**config.mk**
```make
export PLATFORM = asap7
export DESIGN_NAME = fphub_mult_outbuf
export DESIGN_NICKNAME = d
export VERILOG_FILES = /design/src/rtl/fphub_pkg.sv /design/src/rtl/fphub_classify.sv /design/src/rtl/fphub_mult_outbuf.sv
export SDC_FILE = /design/constraint.sdc
export NUM_CORES = 1
export LEC_CHECK = 0
export BUFFER_PORTS_ARGS = -buffer_cell BUFx2_ASAP7_75t_R
export CORE_MARGIN = 1
export CORE_UTILIZATION = 32
export CORNER = BC
export DETAILED_ROUTE_END_ITERATION = 7
export SYNTH_ARGS = -nofsm -noshare
export SYNTH_HDL_FRONTEND = slang
export SYNTH_SLANG_ARGS = --single-unit
```
**constraint.sdc**
```tcl
# times in ps, capacitances in fF
create_clock -name clk -period 190 [get_ports clk]
set_clock_uncertainty 10 [all_clocks]
set_input_delay 19 -clock clk [delete_from_list [all_inputs] [get_ports clk]]
set_output_delay 19 -clock clk [all_outputs]
set_load 5 [all_outputs]
```
**src/rtl/fphub_pkg.sv**
```systemverilog
// -----------------------------------------------------------------------------
// fphub_pkg
// Shared types and helpers for the HUB floating-point stages.
//   hub_class_t   : classification of a HUB word (normal / zero / infinity)
//   hub_exp_bias  : HUB exponent bias, 2^(E-1), for an E-bit exponent
// -----------------------------------------------------------------------------
package fphub_pkg;

    typedef enum logic [1:0] {
        HUB_NORMAL = 2'd0,
        HUB_ZERO   = 2'd1,
        HUB_INF    = 2'd2
    } hub_class_t;

    function automatic int hub_exp_bias(input int e);
        return 1 << (e - 1);
    endfunction

endpackage

```
**src/rtl/fphub_classify.sv**
```systemverilog
// -----------------------------------------------------------------------------
// fphub_classify
// Combinational classifier for a HUB-format word {sign, exp, man}.
// The sign and mantissa do not take part: a zero exponent means zero,
// an all-ones exponent means infinity, anything else is normal.
// Parameters: M (mantissa width), E (exponent width).
// Ports:
//   z    in   E+M+1   HUB word
//   cls  out  2       hub_class_t of z
// -----------------------------------------------------------------------------
module fphub_classify
    import fphub_pkg::*;
#(
    parameter int M = 23,
    parameter int E = 8
) (
    input  logic [E+M:0] z,
    output hub_class_t   cls
);

    // All-ones exponent expressed through the bias: 2*2^(E-1) - 1.
    localparam logic [E-1:0] EXP_ALL_ONES = E'(2 * hub_exp_bias(E) - 1);

    logic [E-1:0] exp_field;
    logic         unused_bits;

    assign exp_field   = z[E+M-1:M];
    assign unused_bits = ^{z[E+M], z[M-1:0]};

    always_comb begin
        cls = HUB_NORMAL;
        if (exp_field == '0) begin
            cls = HUB_ZERO;
        end else if (exp_field == EXP_ALL_ONES) begin
            cls = HUB_INF;
        end
    end

endmodule

```
**src/rtl/fphub_mult_outbuf.sv**
```systemverilog
// -----------------------------------------------------------------------------
// fphub_mult_outbuf
// Elastic result buffer behind the combinational HUB multiplier. Each accepted
// product is classified on entry and stored with its tag in a DEPTH-entry
// register FIFO; the head entry is presented with valid/ready backpressure.
// A push into an empty buffer is visible one cycle later (no bypass).
// Optional feature macro: FPHUB_OUTBUF_STATS_EN adds saturating zero/inf
// counters with a synchronous clear (stat_clr); flush leaves them untouched.
// Ports:
//   clk, rst_n           clock, asynchronous active-low reset
//   flush                synchronous discard of all entries (beats push/pop)
//   in_valid/in_ready    upstream handshake; in_ready = not full
//   in_z, in_tag         product {sign, exp, man} and sideband tag
//   out_valid/out_ready  downstream handshake; out_valid = not empty
//   out_z, out_tag       head entry (zero when out_valid is low)
//   out_flags            {is_inf, is_zero} of the head entry
//   level                occupancy
//   stat_clr, zero_cnt, inf_cnt   (FPHUB_OUTBUF_STATS_EN only)
// -----------------------------------------------------------------------------
module fphub_mult_outbuf
    import fphub_pkg::*;
#(
    parameter int M     = 23,
    parameter int E     = 8,
    parameter int TAG_W = 4,
    parameter int DEPTH = 4
) (
    input  logic                       clk,
    input  logic                       rst_n,
    input  logic                       flush,
    input  logic                       in_valid,
    output logic                       in_ready,
    input  logic [E+M:0]               in_z,
    input  logic [TAG_W-1:0]           in_tag,
    output logic                       out_valid,
    input  logic                       out_ready,
    output logic [E+M:0]               out_z,
    output logic [TAG_W-1:0]           out_tag,
    output logic [1:0]                 out_flags,
    output logic [$clog2(DEPTH+1)-1:0] level
`ifdef FPHUB_OUTBUF_STATS_EN
    ,
    input  logic                       stat_clr,
    output logic [15:0]                zero_cnt,
    output logic [15:0]                inf_cnt
`endif
);

    localparam int ZW    = E + M + 1;
    localparam int PW    = $clog2(DEPTH);
    localparam int LW    = $clog2(DEPTH + 1);
    localparam int ENT_W = 2 + TAG_W + ZW;

    if (DEPTH < 2 || (DEPTH & (DEPTH - 1)) != 0) begin : g_bad_depth
        $error("fphub_mult_outbuf: DEPTH must be a power of 2 and >= 2");
    end

    hub_class_t       in_cls;
    logic [1:0]       in_flags;
    logic             push;
    logic             pop;
    logic [PW-1:0]    rd_ptr;
    logic [PW-1:0]    wr_ptr;
    logic [ENT_W-1:0] mem [DEPTH];
    logic [1:0]       head_flags;
    logic [TAG_W-1:0] head_tag;
    logic [ZW-1:0]    head_z;

    fphub_classify #(.M(M), .E(E)) u_classify (
        .z   (in_z),
        .cls (in_cls)
    );

    always_comb begin
        in_flags = 2'b00;
        case (in_cls)
            HUB_ZERO: in_flags = 2'b01;
            HUB_INF:  in_flags = 2'b10;
            default:  in_flags = 2'b00;
        endcase
    end

    assign in_ready  = (level != LW'(DEPTH));
    assign out_valid = (level != '0);
    assign push      = in_valid & in_ready;
    assign pop       = out_valid & out_ready;

    // Control state: pointers and occupancy
    always_ff @(posedge clk or negedge rst_n) begin
        if (!rst_n) begin
            rd_ptr <= '0;
            wr_ptr <= '0;
            level  <= '0;
        end else if (flush) begin
            rd_ptr <= '0;
            wr_ptr <= '0;
            level  <= '0;
        end else begin
            if (push) wr_ptr <= wr_ptr + PW'(1);
            if (pop)  rd_ptr <= rd_ptr + PW'(1);
            case ({push, pop})
                2'b10:   level <= level + LW'(1);
                2'b01:   level <= level - LW'(1);
                default: level <= level;
            endcase
        end
    end

    // Storage: data only, no reset needed
    always_ff @(posedge clk) begin
        if (push && !flush) begin
            mem[wr_ptr] <= {in_flags, in_tag, in_z};
        end
    end

    assign {head_flags, head_tag, head_z} = mem[rd_ptr];

    assign out_z     = out_valid ? head_z     : '0;
    assign out_tag   = out_valid ? head_tag   : '0;
    assign out_flags = out_valid ? head_flags : 2'b00;

`ifdef FPHUB_OUTBUF_STATS_EN
    function automatic logic [15:0] sat_inc(input logic [15:0] v);
        return (v == 16'hFFFF) ? v : v + 16'd1;
    endfunction

    // Only words that actually enter the buffer are counted; a push that a
    // same-cycle flush discards is not.
    always_ff @(posedge clk or negedge rst_n) begin
        if (!rst_n) begin
            zero_cnt <= '0;
            inf_cnt  <= '0;
        end else if (stat_clr) begin
            zero_cnt <= '0;
            inf_cnt  <= '0;
        end else if (push && !flush) begin
            if (in_cls == HUB_ZERO) zero_cnt <= sat_inc(zero_cnt);
            if (in_cls == HUB_INF)  inf_cnt  <= sat_inc(inf_cnt);
        end
    end
`endif

endmodule

```
==> results of run 1 <==
-- stage by stage --
step / setup WS [ps] / power, mW / util
after floorplan: -6.54 / 3.24 / -
after global placement: -2.74 / 3.42 / 0.352
after detailed placement: -2.55 / 3.43 / 0.352
after CTS: -66.5 / 4.73 / 0.406
after global routing: -74.8 / 4.91 / 0.427
final: -68.0 / 4.78 / 0.427
-- worst max-delay path: stages (launching register included) --
cell         delay [ps]
DFFASRHQNx1          46
BUFx6f               21
BUFx6f               21
NAND2x1               7
OA211x2              25
OA21x2               18
BUFx2                19
-- placed cells by master, fill, tap and decap left out, types with 7 or more instances in the layout --
cell and count:
INVx1 153, DFFASRHQNx1 7, BUFx2 203, AND3x1 76
BUFx6f 81, NAND2x1 79, TIEHIx1 7, OA21x2 113
AO21x1 35, BUFx3 22, BUFx10 16, DFFHQNx1 152
BUFx12f 17, OR3x1 81, OA211x2 77, AO21x2 40
-- worst max-delay path by stage --
stage	to	depth (start not counted)	slack [ps]
6_report	out_z[16]	6	-68
5_1_grt	out_z[16]	6	-75
4_1_cts	out_tag[1]	6	-67
3_5_place_dp	mem[1][24]	4	-3
3_3_place_gp	mem[3][11]	5	-3
2_1_floorplan	mem[1][18]	6	-7
-- layer usage --
layer,track usage,vias up,wire length (um),share of wire
M7,0,-,0,0
M6,0,0,0,0
M5,0.0169,0,53,0.017
M4,0.0203,62,305,0.10
M3,0.155,534,1430,0.47
M2,0.192,5103,1260,0.41
M1,-,3634,-,-
-- cell type report --
cell class | count | area share
Multi-Input combinational cell | 536 | 0.353
Sequential cell | 159 | 0.313
Timing Repair Buffer | 324 | 0.222
Inverter | 158 | 0.0474
Clock buffer | 26 | 0.0320
Tap cell | 138 | 0.0268
Clock inverter | 6 | 0.00360
Tie cell | 7 | 0.00204
-- power by group through the flow --
stage / logic [mW] / registers (mW) / clock network (mW)
2_1_floorplan: 1.10 / 2.14 / 0
3_3_place_gp: 1.27 / 2.15 / 0
3_5_place_dp: 1.28 / 2.15 / 0
4_1_cts: 1.38 / 2.11 / 1.24
5_1_grt: 1.51 / 2.13 / 1.27
6_report: 1.44 / 2.11 / 1.22
-- registers in the layout, summed over array words and instances (netlist names) --
signal	count
mem	152
level	3
rd_ptr	2
wr_ptr	2
-- cell families after synthesis --
family	Yosys count
other	1
buffers and inverters	237
AND/OR/NAND/NOR	255
flip-flops	159
XOR/XNOR	3
AO/OA/AOI/OAI	277
-- repair_timing --
item                                    in CTS  in global routing
setup buffers                               13                 27
endpoints found under the hold margin      165                  0
gates resized for setup                     56                100
pin swaps                                   71                 56
gates cloned                                12                 21
endpoints found under the setup margin      61                199
hold buffers                               123                  0
==> impl_results.md, run 1 <==
* Status: finished, violations left
* Failing checks: negative setup slack
* Gr usage total at 0.0792
* Sequential power share at 0.442
* Post-synthesis adder-cell area fraction at 0
* Post-Syn Instances at 932
* Hold Path Origin: in_z[23]
* Max-slew violations at 0
* Crit share post-route at 1.36
* Period minus WS final at around 260 ps
* Die height at about 21 um
* Iter 0 DRT Violations at 176
* First-pass GRT wire length at 4.32 mm
* Main combinational cell family by area after synthesis: compound AO/OA/AOI/OAI gates
* Core area at 351 um^2
* Max Fclk at 3.88 GHz
* # setup viols final at 198
* R2r setup slk at -34 ps
* Crit path kind: reg2out
* Hold Crit Depth at 5
* Wire length per cell at 2.26 um
* XOR/XNOR Fraction of Synth Area at 0.00421
* Post-route design area at about 150 um^2
* Critical path required time at 161 ps
* DR pass1 iterations at 4
* Reg2reg end: mem[2][24]
* Setup crit start: rd_ptr[0]
* Worst hold endpoint: mem[0][23]
* Largest net degree at the start of global routing at 40
* Ranking of synthesized cells by area: DFFHQNx1, OA21x2, OA211x2
* Synth Register Bits at 159
* P_sw at 1.35 mW
* Cell Pwr Density at around 32,000 nW/um^2
* Final hold vios at 0
* Port bufs at 83
* Leak Pwr at 103 nW
* Crit path DAT at 229 ps
* Post-synth top area cell: DFFHQNx1
* Post-Syn Area at 114 um^2
* Count leader, synth: INVx1
* Worst R2R Start: level[2]
* Yosys cell types at 36
* Comb power frac at 0.302
* Hold slack at 2.50 ps
* CTS tree: built
* Worst min-delay path class: in2reg
* Setup TNS at -6920 ps
* Antenna cells at 0
* Num rows at ~70
* FF-to-FF path depth at 9
* Via-to-Cell Ratio at 6.89
* CTS root buf: BUFx4
* Vias in the first global route at roughly 8,000
* Top FF cell, synth: DFFHQNx1
* FF/Latch Area at around 47 um^2
* Clock Tree Buf Depth at 2
* Sequential fraction of the synthesis area at 0.411
* Setup crit start kind: register
* Syn Area/Cell at 0.123 um^2
* CP Max Fanout at 18
* Non-filler cells, final at approximately 1,400
* IO Pins at 84
* Post-synthesis simple-gate area fraction at 0.200
* Internal power at between 3 and 4 mW
* Worst slew pin tran at roughly 54 ps
* Switching Share at 0.282
* Worst setup margin at -68.0 ps
* Critical path endpoint category: primary output
* Yosys warning count at 1
* Most frequent cells after synthesis: INVx1, DFFHQNx1, OA21x2, OR3x1, NAND2x1
* Slew HR at 0.833
* H-tree levels at 4
* Total of max-cap violations at 0
* Layout area overhead at 31.3%
* Final net count at 1,244
* Share of cells above drive strength 1 at 0.501
* Clock Pin Slew Worst Setup and Hold Paths at 14 ps
* CTS buffer count at 17
* Grt total ovfl at 0
* Gpl congestion at 0.527
* Placed Cells at about 1,100
* Starting Density at 0.325
* Number of nets with antenna violations after routing at 0
* Asr flop ratio synth at 0.0440
* Die Area at 437 um^2
* CTS sink cnt at 159
* Die Width at 20.9 um
* Clock power frac at 0.256
* Share of the synthesized area in the top cell type at 0.388
* Number of fill cells at 1,763
* Compound-cell area share of the yosys netlist at 0.256
* Detailed Route WL at 3.06 mm
* Area of the multi-input gates at 53.0 um^2
* # DRC at 0
* HPWL after detailed placement at 1.70 mm
* Worst-Skew Late Latency at 64 ps
* RSZ-0062 raised after global routing: yes
* Maximum VDD drop at 9.56 mV
* Post-DP Area at roughly 120 um^2
* Total vias in the final route at 9,333
(Power assumes the default switching activity.)
==> run 2, diff against run 1 <==
Settings changed: CORE_ASPECT_RATIO set to 1.1.
==> run 2 against run 1 <==
  * The run still ends with negative setup slack unresolved
  * Non-clock buffer count increased by 8
  * Design area grew 1.5%
  * Hold slack got worse by 1.4 ps
  * Count of clock-buffer cells in the layout unchanged
  * Clock power rose by 11%
  * Global-route usage grew 0.45 points
  * First-iteration DRC count grew 13%
  * Critical path type unchanged
  * Largest power group unchanged
==> impl_results.md, run 2 (synthesis gave the netlist of run 1 again) <==
* Status: finished, violations left
* Failing checks: negative setup slack
* Die Width at 20.0 um (-4.2%)
* Slowest cell on crit path: DFFASRHQNx1
* Gr usage total at 0.0837 (+0.00450)
* # DRC at 0 (unchanged)
* HPWL after detailed placement at 1.73 mm (+2.0%)
* Core area at 354 um^2 (+0.95%)
* Non-filler cells, final at 1,369 (+1.1%)
* Cell Pwr Density at 32,400 nW/um^2 (+1.8%)
* Clock Tree Buf Depth at 2 (unchanged)
* Starting Density at 0.322 (-0.00305)
* CTS tree: built
* Worst-Skew Late Latency at 64 ps (about the same)
* Iter 0 DRT Violations at 198 (+13%)
* Gpl congestion at 0.537 (+2.0%)
* Crit share post-route at 1.36 (-0.00211)
* Total of max-cap violations at 0 (unchanged)
* Port bufs at 83 (unchanged)
* Die Area at 437 um^2 (about the same)
* Period minus WS final at 258 ps (-0.402 ps)
* Largest stage delay, worst path at 48 ps (+3 ps)
* DR pass1 iterations at 4 (unchanged)
* Setup crit start kind: register
* Placed Cells at 1,151 (+1.7%)
* Hold slack at 1.06 ps (-1.45 ps)
* Clock Pin Slew Worst Setup and Hold Paths at 14 ps (about the same)
* Max reg flops at 152 (unchanged)
* Worst slew pin tran at 51.6 ps (-1.96 ps)
* Layout area overhead at 33.2%
* Maximum VDD drop at 9.08 mV (-5.1%)
* Worst min-delay path class: in2reg
* Largest regs: mem: 152 flops, level: 3 flops
* Vias in the first global route at 8,408 (+4.6%)
* Leak Pwr at 105 nW (+1.9%)
* Via-to-Cell Ratio at 6.75 (-2.1%)
* Total vias in the final route at 9,238 (-1.0%)
* Max Fclk at 3.88 GHz (+0.16%)
* Share of cells above drive strength 1 at 0.507 (+0.00613)
* CTS sink cnt at 159 (unchanged)
* Most common cell after layout, fill and taps aside: BUFx2
* CTS root buf: BUFx4
* R2r setup slk at -21 ps (+13 ps)
* Max-slew violations at 0 (unchanged)
* Crit path kind: reg2out
* Die height at 21.8 um (+4.4%)
* Final net count at 1,252 (+0.64%)
* # setup viols final at 197 (-0.51%)
* Cell family contributing the most delay on the critical path: buffers and inverters
* CP dominant cell by count: BUFx6f
* Worst setup margin at -67.6 ps (+0.402 ps)
* Slew HR at 0.839 (+0.00612)
* CP Max Fanout at 13 (-5)
* Critical path required time at 161 ps (about the same)
* Critical path endpoint category: primary output
* Number of nets with antenna violations after routing at 0 (unchanged)
* Antenna cells at 0 (unchanged)
* Detailed Route WL at 3.05 mm (-0.23%)
* Wire length per cell at 2.23 um (-1.3%)
* H-tree levels at 4 (unchanged)
* Place WS at -3.09 ps (-0.545 ps)
* First-pass GRT wire length at 4.58 mm (+6.1%)
* Crit path DAT at 229 ps (about the same)
* Num rows at 73 (+5.8%)
* Biggest register: mem
* Overall power at 4.94 mW (+3.3%)
* CTS buffer count at 17 (unchanged)
* RSZ-0062 raised after global routing: yes
* Largest net degree at the start of global routing at 39 (-2.5%)
* Grt total ovfl at 0 (unchanged)
* IO Pins at 84 (unchanged)
* Number of fill cells at 1,792 (+1.6%)
* Most frequent cells in the layout: BUFx2, INVx1, DFFHQNx1, OA21x2, BUFx6f
* Worst-path cell chain: BUFx6f, BUFx6f, NAND2x1, OA211x2, OA21x2, BUFx2
* Final hold vios at 0 (unchanged)
* CP Buf/Inv Count at 3 (unchanged)
run 2: cell count changes in the layout (fill, tap and decap cells not counted), moves of 2 or more:
cell	before	now
NAND2x2	2	4
NAND2x1	79	77
BUFx24	1	3
NOR2x2	2	4
BUFx3	22	32
BUFx2	203	189
BUFx4	2	5
BUFx4f	6	8
BUFx6f	81	86
run 2: worst reg2reg max path, stage delays in order, from the launching register on:
cell	delay, ps
DFFASRHQNx1	42
BUFx6f	16
BUFx6f	13
INVx6	6
BUFx6f	11
OA31x2	21
BUFx6f	18
BUFx6f	15
BUFx12f	12
XNOR2x2	20
AND2x2	14
run 2: area by class of cell:
| type | instances | area (um^2) | share of cell area |
|---|---|---|---|
| Clock buffer | 26 | 5.55 | 0.0365 |
| Clock inverter | 5 | 0.394 | 0.00259 |
| Inverter | 158 | 7.13 | 0.0468 |
| Multi-Input combinational cell | 536 | 53.1 | 0.349 |
| Sequential cell | 159 | 47.0 | 0.309 |
| Tap cell | 146 | 4.26 | 0.0280 |
| Tie cell | 7 | 0.306 | 0.00201 |
| Timing Repair Buffer | 332 | 34.5 | 0.227 |
run 2: power breakdown:
group          switching (mW)  internal [mW]  leakage [nW]  total [mW]
clock                   0.510          0.835          5.60        1.35
sequential              0.199           1.92          24.2        2.11
combinational           0.640          0.837          75.4        1.48
total                    1.35           3.59           105        4.94
run 2: worst paths after layout:
kind / startpoint / end / cells after the start
min reg2reg: mem[3][36] / mem[3][36] / 1
max reg2reg: level[0] / wr_ptr[0] / 10
max in group asynchronous: rst_n / rd_ptr[1] / 7
max: rd_ptr[0] / out_z[16] / 6
min: in_z[23] / mem[1][23] / 5
min in group asynchronous: rst_n / level[2] / 7
run 2: timing repair:
action	in CTS	in global routing
gates cloned	29	3
hold buffers	121	2
gates resized for setup	157	37
setup buffers	26	12
pin swaps	138	58
endpoints found under the setup margin	143	201
endpoints found under the hold margin	164	3
run 2: metrics by stage:
| stage | setup TNS [ps] | util | cell area, um^2 |
|---|---|---|---|
| CTS | -5278 | 0.424 | 150 |
| floorplan | -163 | - | 115 |
| global route | -5654 | 0.430 | 152 |
| detailed placement | -80.6 | 0.353 | 125 |
| finish | -4518 | 0.430 | 152 |
| global placement | -8.88 | 0.353 | 125 |
run 2: routing by layer:
metal | GRT usage | wire (um) | vias up
M1 | - | - | 3648
M2 | 0.199 | 1270 | 5062
M6 | 0 | 0 | 2
M5 | 0.0189 | 62 | 3
M7 | 0 | 0 | -
M4 | 0.0184 | 233 | 68
M3 | 0.170 | 1480 | 455
